--- src/rtl/demux_1a2_cond.sv ---
// demux_1a2_cond -- 1:2 demultiplexer. This is the receive end of the 2:1 interleaving mux.
//
// The input is one time-interleaved byte stream: a lane 0 byte, then a lane 1 byte,
// on alternate clk cycles. The block splits it back into two aligned lanes. Both lanes
// update together once every two clk cycles, and each lane has its own valid.
//
// Alignment: the first valid byte seen after reset is taken as lane 0. From that point
// the slot counter runs freely until the next reset.
//
// Ports:
//   clk          input stream clock (one byte per cycle)
//   reset        asynchronous active-low reset
//   data_in      interleaved byte stream
//   valid_in     data_in is valid this cycle
//   data_out_0/1 lane bytes (each holds its last valid value)
//   valid_out_0/1 lane valids for the current frame
//   frame_stb    one-cycle pulse on the edge that loads a new frame
//   aligned      high once the stream has been aligned (RUN state)
//   cnt_0/1      (only with DEMUX_LANE_CNT_EN) 8-bit wrapping counts of valid lane frames
//
// Optional feature macro: DEMUX_LANE_CNT_EN
module demux_1a2_cond #(
  parameter int DATA_W = 8
) (
  input  logic              clk,
  input  logic              reset,
  input  logic [DATA_W-1:0] data_in,
  input  logic              valid_in,
  output logic [DATA_W-1:0] data_out_0,
  output logic [DATA_W-1:0] data_out_1,
  output logic              valid_out_0,
  output logic              valid_out_1,
  output logic              frame_stb,
  output logic              aligned
`ifdef DEMUX_LANE_CNT_EN
  ,
  output logic [7:0]        cnt_0,
  output logic [7:0]        cnt_1
`endif
);

  typedef enum logic {WAIT = 1'b0, RUN = 1'b1} state_t;

  state_t            state_q, state_d;
  logic              slot_q, slot_d;
  logic [DATA_W-1:0] hold0_q, hold0_d;
  logic              hold_v0_q, hold_v0_d;
  logic [DATA_W-1:0] data_out_0_q, data_out_0_d;
  logic [DATA_W-1:0] data_out_1_q, data_out_1_d;
  logic              valid_out_0_q, valid_out_0_d;
  logic              valid_out_1_q, valid_out_1_d;
  logic              frame_stb_q, frame_stb_d;
  logic              aligned_q, aligned_d;
`ifdef DEMUX_LANE_CNT_EN
  logic [7:0]        cnt_0_q, cnt_0_d;
  logic [7:0]        cnt_1_q, cnt_1_d;
`endif

  always_comb begin
    state_d       = state_q;
    slot_d        = slot_q;
    hold0_d       = hold0_q;
    hold_v0_d     = hold_v0_q;
    data_out_0_d  = data_out_0_q;
    data_out_1_d  = data_out_1_q;
    valid_out_0_d = valid_out_0_q;
    valid_out_1_d = valid_out_1_q;
    frame_stb_d   = frame_stb_q;
    aligned_d     = aligned_q;
`ifdef DEMUX_LANE_CNT_EN
    cnt_0_d       = cnt_0_q;
    cnt_1_d       = cnt_1_q;
`endif
    case (state_q)
      WAIT: begin
        // The first valid byte defines the lane 0 slot.
        if (valid_in) begin
          hold0_d   = data_in;
          hold_v0_d = 1'b1;
          slot_d    = 1'b1;
          aligned_d = 1'b1;
          state_d   = RUN;
        end
      end
      RUN: begin
        // The slot advances every edge. Invalid bytes do not stall it, so lane alignment is kept.
        slot_d = ~slot_q;
        if (!slot_q) begin
          if (valid_in) hold0_d = data_in;
          hold_v0_d   = valid_in;
          frame_stb_d = 1'b0;
        end else begin
          valid_out_0_d = hold_v0_q;
          if (hold_v0_q) data_out_0_d = hold0_q;
          valid_out_1_d = valid_in;
          if (valid_in) data_out_1_d = data_in;
          frame_stb_d   = 1'b1;
`ifdef DEMUX_LANE_CNT_EN
          if (hold_v0_q) cnt_0_d = cnt_0_q + 8'd1;
          if (valid_in)  cnt_1_d = cnt_1_q + 8'd1;
`endif
        end
      end
      default: state_d = WAIT;
    endcase
  end

  always_ff @(posedge clk or negedge reset) begin
    if (!reset) begin
      state_q       <= WAIT;
      slot_q        <= 1'b0;
      hold0_q       <= '0;
      hold_v0_q     <= 1'b0;
      data_out_0_q  <= '0;
      data_out_1_q  <= '0;
      valid_out_0_q <= 1'b0;
      valid_out_1_q <= 1'b0;
      frame_stb_q   <= 1'b0;
      aligned_q     <= 1'b0;
`ifdef DEMUX_LANE_CNT_EN
      cnt_0_q       <= 8'd0;
      cnt_1_q       <= 8'd0;
`endif
    end else begin
      state_q       <= state_d;
      slot_q        <= slot_d;
      hold0_q       <= hold0_d;
      hold_v0_q     <= hold_v0_d;
      data_out_0_q  <= data_out_0_d;
      data_out_1_q  <= data_out_1_d;
      valid_out_0_q <= valid_out_0_d;
      valid_out_1_q <= valid_out_1_d;
      frame_stb_q   <= frame_stb_d;
      aligned_q     <= aligned_d;
`ifdef DEMUX_LANE_CNT_EN
      cnt_0_q       <= cnt_0_d;
      cnt_1_q       <= cnt_1_d;
`endif
    end
  end

  assign data_out_0  = data_out_0_q;
  assign data_out_1  = data_out_1_q;
  assign valid_out_0 = valid_out_0_q;
  assign valid_out_1 = valid_out_1_q;
  assign frame_stb   = frame_stb_q;
  assign aligned     = aligned_q;
`ifdef DEMUX_LANE_CNT_EN
  assign cnt_0       = cnt_0_q;
  assign cnt_1       = cnt_1_q;
`endif

endmodule

--- config.mk ---
export PLATFORM = asap7
export DESIGN_NAME = demux_1a2_cond
export DESIGN_NICKNAME = d
export VERILOG_FILES = /design/src/rtl/demux_1a2_cond.sv
export SDC_FILE = /design/constraint.sdc
export NUM_CORES = 1
export LEC_CHECK = 0
export ABC_AREA = 1
export BUFFER_PORTS_ARGS = -buffer_cell BUFx2_ASAP7_75t_R
export CAP_MARGIN = 20
export CORE_MARGIN = 2
export CORE_UTILIZATION = 35
export CORNER = BC
export DETAILED_ROUTE_END_ITERATION = 6
export GPL_ROUTABILITY_DRIVEN = 0
export PLACE_DENSITY = 0.63
export SYNTH_ARGS = -nofsm -noshare
export SYNTH_HDL_FRONTEND = slang
export SYNTH_SLANG_ARGS = --single-unit
--- constraint.sdc ---
# times in ps, capacitances in fF
create_clock -name clk -period 160 [get_ports clk]
set_input_delay 32 -clock clk [delete_from_list [all_inputs] [get_ports clk]]
set_output_delay 32 -clock clk [all_outputs]
set_load 0.5 [all_outputs]
--- asap7_excerpts/config.mk ---
# Excerpt of asap7/config.mk
# The design's config.mk overrides what is set with ?=.
export DONT_USE_CELLS          = *x1p*_ASAP7* *xp*_ASAP7*
export DONT_USE_CELLS          += SDF* ICG*
export IO_PLACER_H             ?= M4
export IO_PLACER_V             ?= M5
export PLACE_DENSITY ?= 0.60
export MIN_ROUTING_LAYER       ?= M2
export MIN_CLK_ROUTING_LAYER   ?= M4
export MAX_ROUTING_LAYER       ?= M7
--- asap7_excerpts/tech.lef ---
# Excerpt of asap7/lef/asap7_tech_1x_201209.lef
LAYER M1
  TYPE ROUTING ;
  DIRECTION VERTICAL ;
  PITCH 0.036 ;
  WIDTH 0.018 ;
END M1
LAYER M2
  TYPE ROUTING ;
  DIRECTION HORIZONTAL ;
  WIDTH 0.018 ;
  PITCH 0.045 0.036 ;
END M2
LAYER M3
  TYPE ROUTING ;
  DIRECTION VERTICAL ;
  PITCH 0.036 ;
  WIDTH 0.018 ;
END M3
LAYER M4
  TYPE ROUTING ;
  DIRECTION HORIZONTAL ;
  PITCH 0.048 ;
  WIDTH 0.024 ;
END M4
LAYER M5
  TYPE ROUTING ;
  DIRECTION VERTICAL ;
  PITCH 0.048 ;
  WIDTH 0.024 ;
END M5
LAYER M6
  TYPE ROUTING ;
  DIRECTION HORIZONTAL ;
  PITCH 0.064 ;
  WIDTH 0.032 ;
END M6
LAYER M7
  TYPE ROUTING ;
  DIRECTION VERTICAL ;
  PITCH 0.064 ;
  WIDTH 0.032 ;
  TYPE ROUTING ;
  DIRECTION VERTICAL ;
END M7
# Excerpt of asap7/lef/asap7sc7p5t_28_R_1x_220121a.lef
SITE asap7sc7p5t
  CLASS CORE ;
  SIZE 0.054 BY 0.270 ;
END asap7sc7p5t
--- asap7_excerpts/setRC.tcl ---
# Excerpt of asap7/setRC.tcl
# kohm/um and fF/um, for estimates until the routed wires are extracted.
set_layer_rc -layer M2 -resistance 4.62311E-02 -capacitance 1.84542E-01
set_layer_rc -layer M3 -resistance 3.63251E-02 -capacitance 1.53955E-01
set_layer_rc -layer M4 -resistance 2.03083E-02 -capacitance 1.89434E-01
set_layer_rc -layer M5 -resistance 1.93005E-02 -capacitance 1.71593E-01
set_layer_rc -layer M6 -resistance 1.18619E-02 -capacitance 1.76146E-01
set_layer_rc -layer M7 -resistance 1.25311E-02 -capacitance 1.47030E-01
set_wire_rc -signal -resistance 3.23151E-02 -capacitance 1.73323E-01
set_wire_rc -clock -resistance 5.13971E-02 -capacitance 1.44549E-01
--- asap7_excerpts/cells.lib ---
/* Parts of the Liberty data used for synthesis and timing (excerpt, values as in the source). It
   holds, for a selection of cell families, the type with the most instances after synthesis (run
   1). Some cells of the worst setup path after layout (run 1) are included. Some of that path's
   arcs have their delay table, in full. The other tables are samples, cut to their first index
   points. All files have the units and conditions of the first. Other cells, attributes and tables
   are omitted. */
/* asap7/lib/NLDM/asap7sc7p5t_INVBUF_RVT_FF_nldm_220122.lib.gz */
library (asap7sc7p5t_INVBUF_RVT_FF_nldm_211120) {
  delay_model : table_lookup;
  capacitive_load_unit (1,ff);
  leakage_power_unit : "1pW";
  time_unit : "1ps";
  voltage_unit : "1V";
  nom_temperature : 0;
  nom_voltage : 0.77;
  operating_conditions (PVT_0P77V_0C) {
    process : 1;
    temperature : 0;
    voltage : 0.77;
  }
  cell (INVx1_ASAP7_75t_R) {
    area : 0.04374;
    leakage_power () {
      value : 32.6162;
    }
    pin (Y) {
      direction : output;
      function : "!A";
      max_capacitance : 46.08;
    }
    pin (A) {
      direction : input;
      capacitance : 0.683716;
      rise_capacitance : 0.683678;
      fall_capacitance : 0.683716;
    }
  }
}
/* asap7/lib/NLDM/asap7sc7p5t_OA_RVT_FF_nldm_211120.lib.gz */
library (asap7sc7p5t_OA_RVT_FF_nldm_211120) {
  lu_table_template (delay_template_7x7_x1) {
    variable_1 : input_net_transition;
    variable_2 : total_output_net_capacitance;
  }
  cell (OAI21x1_ASAP7_75t_R) {
    area : 0.11664;
    leakage_power () {
      value : 91.5746;
    }
    pin (Y) {
      direction : output;
      function : "(!A1 * !A2) + (!B)";
      max_capacitance : 46.08;
      timing () {
        related_pin : "A2";
        timing_sense : negative_unate;
        timing_type : combinational;
        cell_fall (delay_template_7x7_x1) {
          index_1 ("5, 10, 20, 40, 80, 160, 320");
          index_2 ("0.72, 1.44, 2.88, 5.76, 11.52, 23.04, 46.08");
          values ( \
            "6.1407, 7.62529, 10.5357, 16.291, 27.7669, 50.6991, 96.5487", \
            "7.03989, 8.62288, 11.5487, 17.3292, 28.7951, 51.7664, 97.5718", \
            "8.36556, 10.1542, 13.3661, 19.3591, 30.8321, 53.7934, 99.5353", \
            "10.1684, 12.3779, 16.1787, 22.8269, 34.9538, 57.8568, 103.512", \
            "12.2802, 15.118, 19.957, 28.0669, 41.8763, 65.9036, 111.606", \
            "14.4928, 18.3007, 24.6923, 35.2034, 52.0272, 79.6169, 127.832", \
            "16.2646, 21.3055, 29.7408, 43.5864, 65.4117, 99.0525, 155.253" \
          );
        }
      }
    }
    pin (A1) {
      direction : input;
      capacitance : 1.23921;
      rise_capacitance : 1.23921;
      fall_capacitance : 1.22492;
    }
    pin (A2) {
      direction : input;
      capacitance : 1.07892;
      rise_capacitance : 1.07761;
      fall_capacitance : 1.07892;
    }
    pin (B) {
      direction : input;
      capacitance : 1.37889;
      rise_capacitance : 1.37827;
      fall_capacitance : 1.37889;
    }
  }
}
/* asap7/lib/NLDM/asap7sc7p5t_SIMPLE_RVT_FF_nldm_211120.lib.gz */
library (asap7sc7p5t_SIMPLE_RVT_FF_nldm_250407) {
  lu_table_template (delay_template_7x7) {
    variable_1 : input_net_transition;
    variable_2 : total_output_net_capacitance;
  }
  cell (NAND2x1_ASAP7_75t_R) {
    area : 0.08748;
    cell_leakage_power : 73.0228;
    leakage_power () {
      value : 73.0228;
    }
    pin (Y) {
      direction : output;
      function : "(!A) + (!B)";
      max_capacitance : 46.08;
    }
    pin (A) {
      direction : input;
      capacitance : 1.07898;
      rise_capacitance : 1.07898;
      fall_capacitance : 1.04531;
    }
    pin (B) {
      direction : input;
      capacitance : 1.08055;
      rise_capacitance : 1.07894;
      fall_capacitance : 1.08055;
    }
  }
  cell (NAND2x2_ASAP7_75t_R) {
    area : 0.1458;
    pin (Y) {
      direction : output;
      function : "(!A) + (!B)";
      max_capacitance : 92.16;
      timing () {
        related_pin : "B";
        timing_sense : negative_unate;
        timing_type : combinational;
        cell_rise (delay_template_7x7) {
          index_1 ("5, 10, 20, 40, 80, 160, 320");
          index_2 ("1.44, 2.88, 5.76, 11.52, 23.04, 46.08, 92.16");
          values ( \
            "6.34255, 8.44249, 12.4331, 20.1678, 35.4578, 65.9191, 126.773", \
            "7.92297, 10.0419, 14.0515, 21.8378, 37.182, 67.673, 128.519", \
            "10.1703, 12.9648, 17.418, 25.23, 40.6147, 71.1516, 132.055", \
            "13.4707, 17.103, 22.9483, 32.1045, 47.5638, 78.1597, 139.102", \
            "18.4065, 23.1983, 30.8732, 42.9056, 61.3501, 92.3147, 153.208", \
            "26.0384, 32.2279, 42.4121, 58.3301, 82.613, 119.963, 181.664", \
            "38.362, 46.5426, 59.8287, 80.7345, 113.105, 162.384, 237.035" \
          );
        }
      }
    }
    pin (A) {
      direction : input;
      capacitance : 2.09909;
      rise_capacitance : 2.09909;
      fall_capacitance : 2.03619;
    }
    pin (B) {
      direction : input;
      capacitance : 2.22176;
      rise_capacitance : 2.21795;
      fall_capacitance : 2.22176;
    }
  }
}
/* asap7/lib/NLDM/asap7sc7p5t_SEQ_RVT_FF_nldm_220123.lib */
library (asap7sc7p5t_SEQ_RVT_FF_nldm_220123) {
  power_lut_template (passive_power_template_7x1) {
    variable_1 : input_transition_time;
  }
  cell (DFFASRHQNx1_ASAP7_75t_R) {
    area : 0.37908;
    leakage_power () {
      value : 190.671;
    }
    pin (QN) {
      direction : output;
      function : "IQN";
      max_capacitance : 46.08;
    }
    pin (CLK) {
      direction : input;
      capacitance : 0.503152;
      rise_capacitance : 0.503152;
      fall_capacitance : 0.502958;
      internal_power () {
        when : "(!D * !RESETN * !SETN * !QN)";
        rise_power (passive_power_template_7x1) {
          index_1 ("5, 10");
          values ( \
            "0.3345, 0.32966" \
          );
        }
      }
    }
    pin (D) {
      direction : input;
      capacitance : 0.623429;
      rise_capacitance : 0.623429;
      fall_capacitance : 0.620511;
    }
    pin (RESETN) {
      direction : input;
      capacitance : 0.802909;
      rise_capacitance : 0.802909;
      fall_capacitance : 0.800303;
    }
    pin (SETN) {
      direction : input;
      capacitance : 1.16446;
      rise_capacitance : 1.16211;
      fall_capacitance : 1.16446;
    }
    ff (IQN,IQNN) {
      clear : "!SETN";
      clocked_on : "CLK";
      next_state : "!D";
      preset : "!RESETN";
    }
  }
}
# Word-level counts from Yosys, hierarchy flattened
# Cells that the tools add are included.
[totals]
reg_bits = 31
input_bits = 11
out_inout_bits = 20
wordCells = 29
[classes]
eq_ne = 2
mux = 10
n_bitwise = 2
n_reduce_logical = 5
[ops]
columns = ["op", "n"]
rows = [
  ["$mux W8", 2],
  ["$pmux W8 S2", 1],
  ["$reduce_and A2 Y1", 3],
  ["$reduce_and A3 Y1", 2],
  ["$mux W1", 5],
  ["$ne A2 B2 Y1 const B", 2],
  ["$pmux W1 S2", 2],
  ["$not A1 Y1", 2],
]

# Longest topological paths before layout
# Gate-level depths: netlist (run 1).
[logic_depth]
depth_word = 3
depth_mapped = 5
mapped_depth_nobuf = 4

# Worst setup path after synthesis (run 1)
# No wires, ideal clock.
[synth_timing]
path_kind = "register to register"
startpoint = "register state_q"
endpoint = "register data_out_0_q[0], in the netlist data_out_0[0]"
setup_time_ps = 15.0
arrival_ps = 128.0
required_time_ps = 145.0
path_slack_ps = 17.0
path_stages_with_launch = 5
n_path_buf = 1
period_less_slack_ps = 143.0
cell_sequence = "DFFASRHQNx1 > NOR2x2 > BUFx4f > NAND3x1 > NAND2x1"
[synth_via]
elab_chain_cells = 1
[synth_rtl]
columns = ["item", "line_no", "source"]
rows = [
  ["from (decl)", "44", "state_t state_q, state_d;"],
  ["from (signal assigned)", "125", "state_q <= state_d;"],
  ["$reduce_and A3 Y1 (no line)", "n/a", ""],
  ["to (signal assigned)", "129", "data_out_0_q <= data_out_0_d;"],
  ["to (decl)", "48", "logic [DATA_W-1:0] data_out_0_q, data_out_0_d;"],
]
# No other way between the ends.
# A chain may end at the register's enable or synchronous reset.

# Worst setup path in the final report (run 1)
[layout_timing]
startpoint = "register state_q"
endpoint = "register data_out_0_q[7], in the netlist data_out_0[7]"
# The elaborated chain is that of the path after synthesis.

# Use of the excerpt's cells after synthesis (run 1)
[synth_cells_by_type]
columns = ["cell_type", "n", "area_um2"]
rows = [
  ["NAND2x1", 43, 3.762],
  ["DFFASRHQNx1", 31, 11.751],
  ["INVx1", 29, 1.268],
  ["OAI21x1", 21, 2.449],
  ["NAND2x2", 1, 0.146],
  ["other types (13)", 33, 4.257],
  ["total", 158, 23.634],
]

# Cell delays on the worst setup path of the routed design (run 1)
# With extracted wires. A load is pins plus wire; the timer also models wire resistance, so a delay can differ from the table's value at that load.
[layout_path_start]
path_kind = "register to register"
launch_clock_arrival_ps = 36.1
[layout_arcs]
columns = ["cell_type", "arc", "edge_in_out", "wire_delay_in_ps", "in_slew_ps", "fanout", "load_fF", "arc_delay_ps"]
rows = [
  ["DFFASRHQNx1", "CLK -> QN", "rise -> rise", 0.0, 21.0, 5, 7.37, 64.9],
  ["INVx4", "A -> Y", "rise -> fall", 0.3, 54.4, 3, 4.66, 12.1],
  ["NAND2x2", "B -> Y", "fall -> rise", 0.3, 17.2, 16, 20.63, 34.6],
  ["OAI21x1", "A2 -> Y", "rise -> fall", 3.4, 72.1, 1, 1.15, 13.5],
  ["NAND2x1", "B -> Y", "fall -> rise", 0.1, 18.0, 1, 1.00, 10.6],
]
[layout_capture]
arrival_ps = 176.0
required_time_ps = 183.4
path_slack_ps = 7.4

==> flow_summary.yaml, run 1 <==
setup_path:
  r2r_end: "data_out_0[7]$_DFFE_PN0P_"
  reg2reg_from: "state_q$_DFF_PN0_"
  arrival_ps: 176
  reg2regPathDepth: 4
  cp-endpoint: "data_out_0[7]$_DFFE_PN0P_"
  cp-end-kind: "register"
  crit_required_ps: 183
  r2r_setup_slack_ps: 7
  path_max_fanout: 16
  start_kind: "register"
  cp-startpoint: "state_q$_DFF_PN0_"
  critPathKind: "register to register"
route:
  route.detailed.wl_per_inst_um: 1.514
  via_count: 1462
  drt-vias-per-instance: 5.148
  drt_iter0_markers: 44
  drtPass1Iterations: 2
  drc: 0
  wl_um: 430
  ant_nets: 0
sta:
  timing.setup.tns_ps: 0
  setup_violations: 0
  relSlewSlack_pct: 66.15
  fmax_ghz: 6.554
  fin_crit_ps: 152.6
  fin_crit_sh_pct: 95.36
  tightest_slew_ps: 108.3
  drv_slew: 0
  skew_ps: 2.911
  rsz0062_at_grt: "false"
  final_hold_viol_count: 0
synth:
  synth_top_cells_by_count: "NAND2x1 (43), DFFASRHQNx1 (31), INVx1 (29)"
  seq_area_frac_synth_pct: 49.72
  synth_area_per_cell_um2: 0.1496
  synth_warnings: 1
  netlist_top_cells_area: "DFFASRHQNx1 (50%), NAND2x1 (16%), NAND3x1 (11%)"
  ys_types: 18
  synth_top_cell_by_area: "DFFASRHQNx1"
  syn-instance-count: 158
  ys_async_sr_fraction_pct: 100.0
  synth.top_cell.area_share_pct: 49.72
  ys_ff_latch: 31
  syn-cell-area_um2: 23.63
  yosys.cell_count.top_type: "NAND2x1"
  ys.flop_type: "DFFASRHQNx1"
grt:
  grt_pass1_vias: 1364
  grt_max_degree: 32
  grt_pass1_wl_um: 695
  grt_use_total_pct: 3.713
  grt.overflow.total: 0
pwr:
  ir_drop_uv: 6187
  p_int_uw: 634.6
  finalPower_mw: 1.005
  p_comb_share_pct: 38.7
  p_clk_share_pct: 20.4
  switchingPower_uw: 369.9
  p_seq_share_pct: 40.8
  cellPowerDensity_nw_per_um2: 34060
  switching_share_pct: 36.82
  power.leakage_nw: 13.01
floorplanning:
  ios: 31
  core_um2: 63.85
  die_h_um: 12.22
  die_x_um: 12.22
  die_area_um2: 149.3
  rows: 29
  initial_utilization_pct: 37.02
clocking:
  clk_latency_ps: 37
  cts_buffers: 5
  clk_pin_slew_ps: 21
  cts.path.max_buffers: 2
  cts_resized: 0
  htreeDepth: 2
  clock_sinks: 31
  cts_setup_buffers: 0
  cts_tree: "done"
  ctsHoldBuffers: 0
  root_buffer: "BUFx2"
place:
  hpwl_um: 318.9
  io_buffers: 30
finish:
  final_nets: 236
  post-route-util_pct: 46.20
  layout-drive-gt1-share_pct: 22.12
  diodes: 0
  synthToLayoutAreaGrowth_pct: 24.80
run:
  maxCapViolCount: 0
status:
  status: "finished, final reports clean"
worst_hold_path:
  hold_path_class: "input port to asynchronous set/reset pin"
-- cells by family after synthesis --
logic type	after synthesis	share of synthesized area (%)
other	1	0.1851
AND/OR/NAND/NOR	63	28.75
buffers and inverters	39	9.747
flip-flops	31	49.72
AO/OA/AOI/OAI	24	11.60
-- stage by stage --
stage                     cells  hold WS [ps]  area [um^2]  worst slack (ps)
after floorplan             188         15.10        24.95             17.00
final                       284         8.369        29.50             7.430
after global routing        284         6.759        29.50             1.844
after global placement      276         38.31        28.71             11.41
after detailed placement    276         38.41        28.71             10.58
after CTS                   284         7.954        29.50             6.851
-- how the worst min path moves through the flow --
stage	start	end	cells past startpoint
global placement	valid_out_0$_DFFE_PN0P_	valid_out_0$_DFFE_PN0P_	1
floorplan	reset	aligned$_DFFE_PN0P_	0
CTS	data_in[4]	hold0_q[4]$_DFFE_PN0P_	3
detailed placement	valid_out_0$_DFFE_PN0P_	valid_out_0$_DFFE_PN0P_	1
finish	reset	data_out_1[7]$_DFFE_PN0P_	1
global route	data_in[4]	hold0_q[4]$_DFFE_PN0P_	3
-- state kept, by name (all words and copies together) (netlist names) --
| register | flops |
|---|---|
| valid_out_1 | 1 |
| hold_v0_q | 1 |
| slot_q | 1 |
| data_out_0 | 8 |
| state_q | 1 |
| hold0_q | 8 |
| frame_stb | 1 |
| data_out_1 | 8 |
| valid_out_0 | 1 |
| aligned | 1 |
-- layout make-up --
type	instances	area (um^2)
Fill cell	371	34.35
Sequential cell	31	11.75
Multi-Input combinational cell	87	9.535
Timing Repair Buffer	36	2.770
Tap cell	58	1.691
Inverter	33	1.604
Tie cell	31	1.356
Clock buffer	8	0.7873
-- cell usage in the layout, fill, tap and decap left out, drive strengths merged --
cell type / Yosys / routed
NAND2: 44 / 44
BUF: 6 / 44
INV: 33 / 33
DFFASRHQN: 31 / 31
TIEHI: 1 / 31
OAI21: 21 / 21
NAND3: 16 / 16
NOR2: 3 / 3
AO21: 2 / 2
AOI21: 1 / 1
-- power groups by stage --
stage | Clock, mW | Sequential, mW | Combinational, mW
floorplan | 0 | 0.415 | 0.286
CTS | 0.207 | 0.411 | 0.399
global placement | 0 | 0.418 | 0.396
detailed placement | 0 | 0.419 | 0.398
finish | 0.205 | 0.410 | 0.389
global route | 0.216 | 0.414 | 0.419
-- layer usage --
layer  vias up  global-route usage, %  wire length, um
M7           -                      0                0
M6           0                      0                0
M5           0                  1.445               18
M4          23                  2.045               40
M3          61                  6.797              200
M2         802                  7.971              169
M1         576                      -                -
-- critical path, stage by stage, from the launching register on --
cell and delay (ps):
DFFASRHQNx1 65, INVx4 12, NAND2x2 35, OAI21x1 13, NAND2x1 11
Note: power is estimated with default switching activity, not from simulation.
==> run 2: changes to the inputs <==
--- a/config.mk
+++ b/config.mk
@@ -11,9 +11,11 @@
 export CORE_MARGIN = 2
 export CORE_UTILIZATION = 35
 export CORNER = BC
+export CTS_BUF_LIST = BUFx2_ASAP7_75t_R BUFx4_ASAP7_75t_R BUFx8_ASAP7_75t_R
 export DETAILED_ROUTE_END_ITERATION = 6
 export GPL_ROUTABILITY_DRIVEN = 0
 export PLACE_DENSITY = 0.63
+export REMOVE_ABC_BUFFERS = 1
 export SYNTH_ARGS = -nofsm -noshare
 export SYNTH_HDL_FRONTEND = slang
 export SYNTH_SLANG_ARGS = --single-unit
==> run 2 against run 1 <==
  * Utilization down 0.69 points
  * Clock skew shrank 0.27 ps
  * Power decreased by 6.5%
  * Sequential share of layout area is 0.60 points higher
  * Final cell count decreased by 1.1%
  * Final area decreased by 1.5%
  * Die area stayed put
  * Combinational power hardly changed
  * Sequential cell count unchanged
  * Count of clock-buffer cells in the layout shrank 2
==> flow_summary.yaml, run 2 (synthesis results as in run 1) <==
status:
  status: "finished, final reports clean"
floorplanning:
  die_x_um: 12.22
  rows: 29
  initial_utilization_pct: 37.02
  die_h_um: 12.22
  ios: 31
  die_area_um2: 149.3
  core_um2: 63.85
finish:
  synthToLayoutAreaGrowth_pct: 22.95
  final_nets: 235
  design_area_um2: 29.06
  diodes: 0
  n_fill_cell: 360
  post-route-util_pct: 45.51
  final_cell_mix: "NAND2x1 (43), BUFx2 (36), DFFASRHQNx1 (31), TIEHIx1 (31), INVx1 (29)"
  layout-drive-gt1-share_pct: 21.08
  layout_commonest_cell: "NAND2x1"
clocking:
  root_buffer: "BUFx2"
  clock_sinks: 31
  cts_resized: 0
  htreeDepth: 2
  cts_buffers: 5
  cts.path.max_buffers: 2
  cts_tree: "done"
  clk_pin_slew_ps: 21
  clk_latency_ps: 36
  cts_setup_buffers: 0
  ctsHoldBuffers: 0
route:
  ant_nets: 0
  drtPass1Iterations: 4
  routed-wl-m3_um: 193
  drt-m2-wl_um: 157
  drt-vias-per-instance: 5.185
  drc: 0
  route.detailed.wl_per_inst_um: 1.463
  via_count: 1457
  wl_um: 411
  drt_iter0_markers: 12
  wl_m4_um: 42
place:
  placed_area_um2: 28.62
  io_buffers: 30
  hpwl_um: 312
  dp_slack_ps: 11.16
pwr:
  ir_drop_uv: 6014
  p_seq_share_pct: 43.7
  p_int_uw: 577.4
  switching_share_pct: 38.51
  p_comb_share_pct: 41.1
  p_clk_share_pct: 15.2
  cellPowerDensity_nw_per_um2: 32320
  power.leakage_nw: 12.63
  switchingPower_uw: 361.6
setup_path:
  cp_top_family: "flip-flops"
  max_stage_delay_ps: 65
  crit_buf_inv: 1
  cp_slowest_cell: "DFFASRHQNx1"
  start_kind: "register"
  critPathKind: "register to register"
  crit_required_ps: 183
  path_cells: "INVx4 -> NAND2x2 -> OAI21x1 -> NAND2x1"
  cp-end-kind: "register"
  path_max_fanout: 16
  arrival_ps: 174
grt:
  grt_pass1_vias: 1393
  grt.overflow.total: 0
  grt_use_total_pct: 3.543
  grt_max_degree: 32
  grt_pass1_wl_um: 671
sta:
  final_hold_viol_count: 0
  tightest_slew_ps: 102.0
  fin_ws_ps: 8.314
  holdWs_ps: 8.957
  timing.setup.tns_ps: 0
  fin_crit_ps: 151.7
  skew_ps: 2.637
  setup_violations: 0
  fmax_ghz: 6.593
  fin_crit_sh_pct: 94.80
  relSlewSlack_pct: 68.12
  drv_slew: 0
  rsz0062_at_grt: "false"
run:
  maxCapViolCount: 0
worst_hold_path:
  hold_path_class: "input port to register"
## run 2: cell count changes in the layout (fill, tap and decap cells not counted), sizes merged
| cell | before | now |
|---|---|---|
| BUF | 44 | 41 |
## run 2: final timing paths
kind                            cells after the start               startpoint                   endpoint  slack, ps
worst max-delay path                                4        state_q$_DFF_PN0_  data_out_0[3]$_DFFE_PN0P_          8
worst min-delay path                                3               data_in[4]     hold0_q[4]$_DFFE_PN0P_          9
worst max register to register                      4        state_q$_DFF_PN0_  data_out_0[3]$_DFFE_PN0P_          8
worst min register to register                      1  valid_out_1$_DFFE_PN0P_    valid_out_1$_DFFE_PN0P_         38
max in group asynchronous                           1                    reset    valid_out_1$_DFFE_PN0P_        129
min in group asynchronous                           1                    reset  data_out_0[3]$_DFFE_PN0P_         10
## run 2: metal layers
layer / track usage, % / part of all wire, % / vias to the layer above
M1: - / - / 572
M2: 7.417 / 38 / 792
M3: 6.918 / 47 / 70
M4: 1.832 / 10 / 23
M5: 1.145 / 4.4 / 0
M6: 0 / 0 / 0
M7: 0 / 0 / -
## run 2: tightest hold or removal path, cell delays in order
cell and delay, ps:
BUFx2 13, NAND2x1 9, NAND2x1 6
## run 2: through the flow
stage	total power, mW	std cells
6_report	0.9390	281
5_1_grt	0.9832	281
4_1_cts	0.9519	281
3_5_place_dp	0.8134	275
3_3_place_gp	0.8104	275
2_1_floorplan	0.6832	182
## run 2: final cells by class
cell class / instances / area, um^2 / share of cell area, %
Tie cell: 31 / 1.356 / 4.666
Timing Repair Buffer: 35 / 2.683 / 9.232
Sequential cell: 31 / 11.75 / 40.44
Multi-Input combinational cell: 87 / 9.535 / 32.81
Inverter: 33 / 1.604 / 5.519
Tap cell: 58 / 1.691 / 5.820
Clock buffer: 6 / 0.4374 / 1.505
## run 2: power groups by stage
stage	registers, mW	clock network, mW	logic, mW
after floorplan	0.424	0	0.259
after global placement	0.419	0	0.392
after detailed placement	0.419	0	0.395
after CTS	0.411	0.146	0.396
after global routing	0.413	0.156	0.414
final	0.410	0.143	0.386
==> run 3: changes to the inputs <==
--- a/config.mk
+++ b/config.mk
@@ -11,7 +11,8 @@
 export CORE_MARGIN = 2
 export CORE_UTILIZATION = 35
 export CORNER = BC
-export CTS_BUF_LIST = BUFx2_ASAP7_75t_R BUFx4_ASAP7_75t_R BUFx8_ASAP7_75t_R
+export CTS_BUF_LIST = BUFx16f_ASAP7_75t_R
+export CTS_CLUSTER_SIZE = 24
 export DETAILED_ROUTE_END_ITERATION = 6
 export GPL_ROUTABILITY_DRIVEN = 0
 export PLACE_DENSITY = 0.63
==> run 3 against run 2 <==
  * Global-route usage increased by 0.065 points
  * Routed wire length increased by 1.2%
  * Utilization increased by 1.9 points
  * Combinational power about the same
  * Largest cell class unchanged
  * Final cell count unchanged
  * Sequential cell count unchanged
  * First-iteration DRC count increased by 110%
  * Fmax increased by 0.55%
  * Worst hold slack improved by 8.6 ps
  * Power increased by 29%
==> flow_summary.yaml, run 3 (synthesis results as in run 1) <==
status:
  status: "finished, final reports clean"
clocking:
  cts_buffers: 5
  cts_tree: "done"
  cts_setup_buffers: 0
  htreeDepth: 2
  cts.path.max_buffers: 2
  ctsHoldBuffers: 0
  clock_sinks: 31
  root_buffer: "BUFx16f"
  cts_resized: 0
  clk_pin_slew_ps: 7
  clk_latency_ps: 31
pwr:
  switchingPower_uw: 394.1
  power.leakage_nw: 14.02
  cellPowerDensity_nw_per_um2: 40000
  switching_share_pct: 32.55
  p_clk_share_pct: 33.8
  p_seq_share_pct: 34.2
  p_comb_share_pct: 31.9
  p_int_uw: 816.6
  ir_drop_uv: 9492
finish:
  layout_commonest_cell: "NAND2x1"
  synthToLayoutAreaGrowth_pct: 28.07
  stdcell_count: 281
  final_cell_mix: "NAND2x1 (43), DFFASRHQNx1 (31), TIEHIx1 (31), INVx1 (30), BUFx2 (30)"
  n_fill_cell: 351
  final_nets: 235
  design_area_um2: 30.27
  layout-drive-gt1-share_pct: 20.63
  diodes: 0
route:
  drt-vias-per-instance: 5.093
  wl_um: 416
  route.detailed.wl_per_inst_um: 1.480
  drc: 0
  drt_iter0_markers: 25
  drtPass1Iterations: 4
  ant_nets: 0
  via_count: 1431
setup_path:
  critPathKind: "register to register"
  r2r_end: "data_out_1[2]$_DFFE_PN0P_"
  path_cells: "INVx4 -> NAND2x2 -> OAI21x1 -> NAND2x1"
  crit_buf_inv: 1
  max_stage_delay_ps: 62
  arrival_ps: 166
  cp_slowest_cell: "DFFASRHQNx1"
  cp-startpoint: "state_q$_DFF_PN0_"
  path_max_fanout: 16
  reg2regPathDepth: 4
  cp_num_cells: 4
  start_kind: "register"
  cp-endpoint: "data_out_1[2]$_DFFE_PN0P_"
  cp-end-kind: "register"
  crit_required_ps: 176
  r2r_setup_slack_ps: 9
  cp_top_family: "flip-flops"
  reg2reg_from: "state_q$_DFF_PN0_"
grt:
  grt_pass1_wl_um: 678
  grt.overflow.total: 0
  grt_max_degree: 32
  grt_pass1_vias: 1387
  grt_use_total_pct: 3.608
sta:
  fin_crit_sh_pct: 94.28
  relSlewSlack_pct: 67.62
  rsz0062_at_grt: "false"
  fin_crit_ps: 150.9
  tightest_slew_ps: 103.6
  holdWs_ps: 17.56
  final_hold_viol_count: 0
  drv_slew: 0
  skew_ps: 1.756
  fin_ws_ps: 9.146
  fmax_ghz: 6.629
  setup_violations: 0
floorplanning:
  die_x_um: 12.22
  initial_utilization_pct: 37.02
  ios: 31
  core_um2: 63.85
  die_h_um: 12.22
  die_area_um2: 149.3
  rows: 29
place:
  dp_slack_ps: 11.16
  hpwl_um: 312
  io_buffers: 30
  placed_cells: 275
  placed_area_um2: 28.62
run:
  maxCapViolCount: 0
worst_hold_path:
  hold_path_class: "input port to asynchronous set/reset pin"
## run 3: cell count changes in the layout (fill, tap and decap cells not counted), sizes merged
| cell | previous run | this run |
|---|---|---|
| BUF | 41 | 40 |
| INV | 33 | 34 |
## run 3: worst register-to-register path, stage by stage (launching register included)
cell and delay [ps]:
DFFASRHQNx1 62, INVx4 13, NAND2x2 35, OAI21x1 16, NAND2x1 9
## run 3: metal layers
metal	wire, um	share of wire [%]	track usage (%)
M7	0	0	0
M6	0	0	0
M5	19	4.6	1.308
M4	39	9.4	1.832
M3	198	48	7.081
M2	158	38	7.417
## run 3: final cells by class
cell class | count | area, um^2 | area share [%]
Clock inverter | 1 | 0.04374 | 0.1445
Tie cell | 31 | 1.356 | 4.480
Tap cell | 58 | 1.691 | 5.588
Multi-Input combinational cell | 87 | 9.535 | 31.50
Timing Repair Buffer | 35 | 2.683 | 8.863
Inverter | 33 | 1.604 | 5.299
Sequential cell | 31 | 11.75 | 38.82
Clock buffer | 5 | 1.604 | 5.299
## run 3: how the worst min path moves through the flow
| stage | cells past startpoint | from | endpoint | slack (ps) |
|---|---|---|---|---|
| after floorplan | 0 | reset | aligned$_DFFE_PN0P_ | 15 |
| after global placement | 1 | valid_out_1$_DFFE_PN0P_ | valid_out_1$_DFFE_PN0P_ | 39 |
| after detailed placement | 1 | valid_out_1$_DFFE_PN0P_ | valid_out_1$_DFFE_PN0P_ | 39 |
| after CTS | 3 | data_in[1] | hold0_q[1]$_DFFE_PN0P_ | 18 |
| after global routing | 3 | data_in[1] | hold0_q[1]$_DFFE_PN0P_ | 18 |
| final | 1 | reset | data_out_0[3]$_DFFE_PN0P_ | 18 |
## run 3: power groups by stage
stage / clock (mW) / sequential [mW] / combinational, mW
floorplan: 0 / 0.424 / 0.259
global placement: 0 / 0.419 / 0.392
detailed placement: 0 / 0.419 / 0.395
CTS: 0.411 / 0.415 / 0.396
global route: 0.423 / 0.418 / 0.414
finish: 0.410 / 0.414 / 0.387
## run 3: stage by stage
step / utilization, % / total power [mW] / setup TNS [ps]
after detailed placement: 44.83 / 0.8134 / 0
after floorplan: - / 0.6832 / -2.596
after global placement: 44.83 / 0.8104 / 0
after CTS: 47.41 / 1.223 / 0
final: 47.41 / 1.211 / 0
after global routing: 47.41 / 1.255 / 0
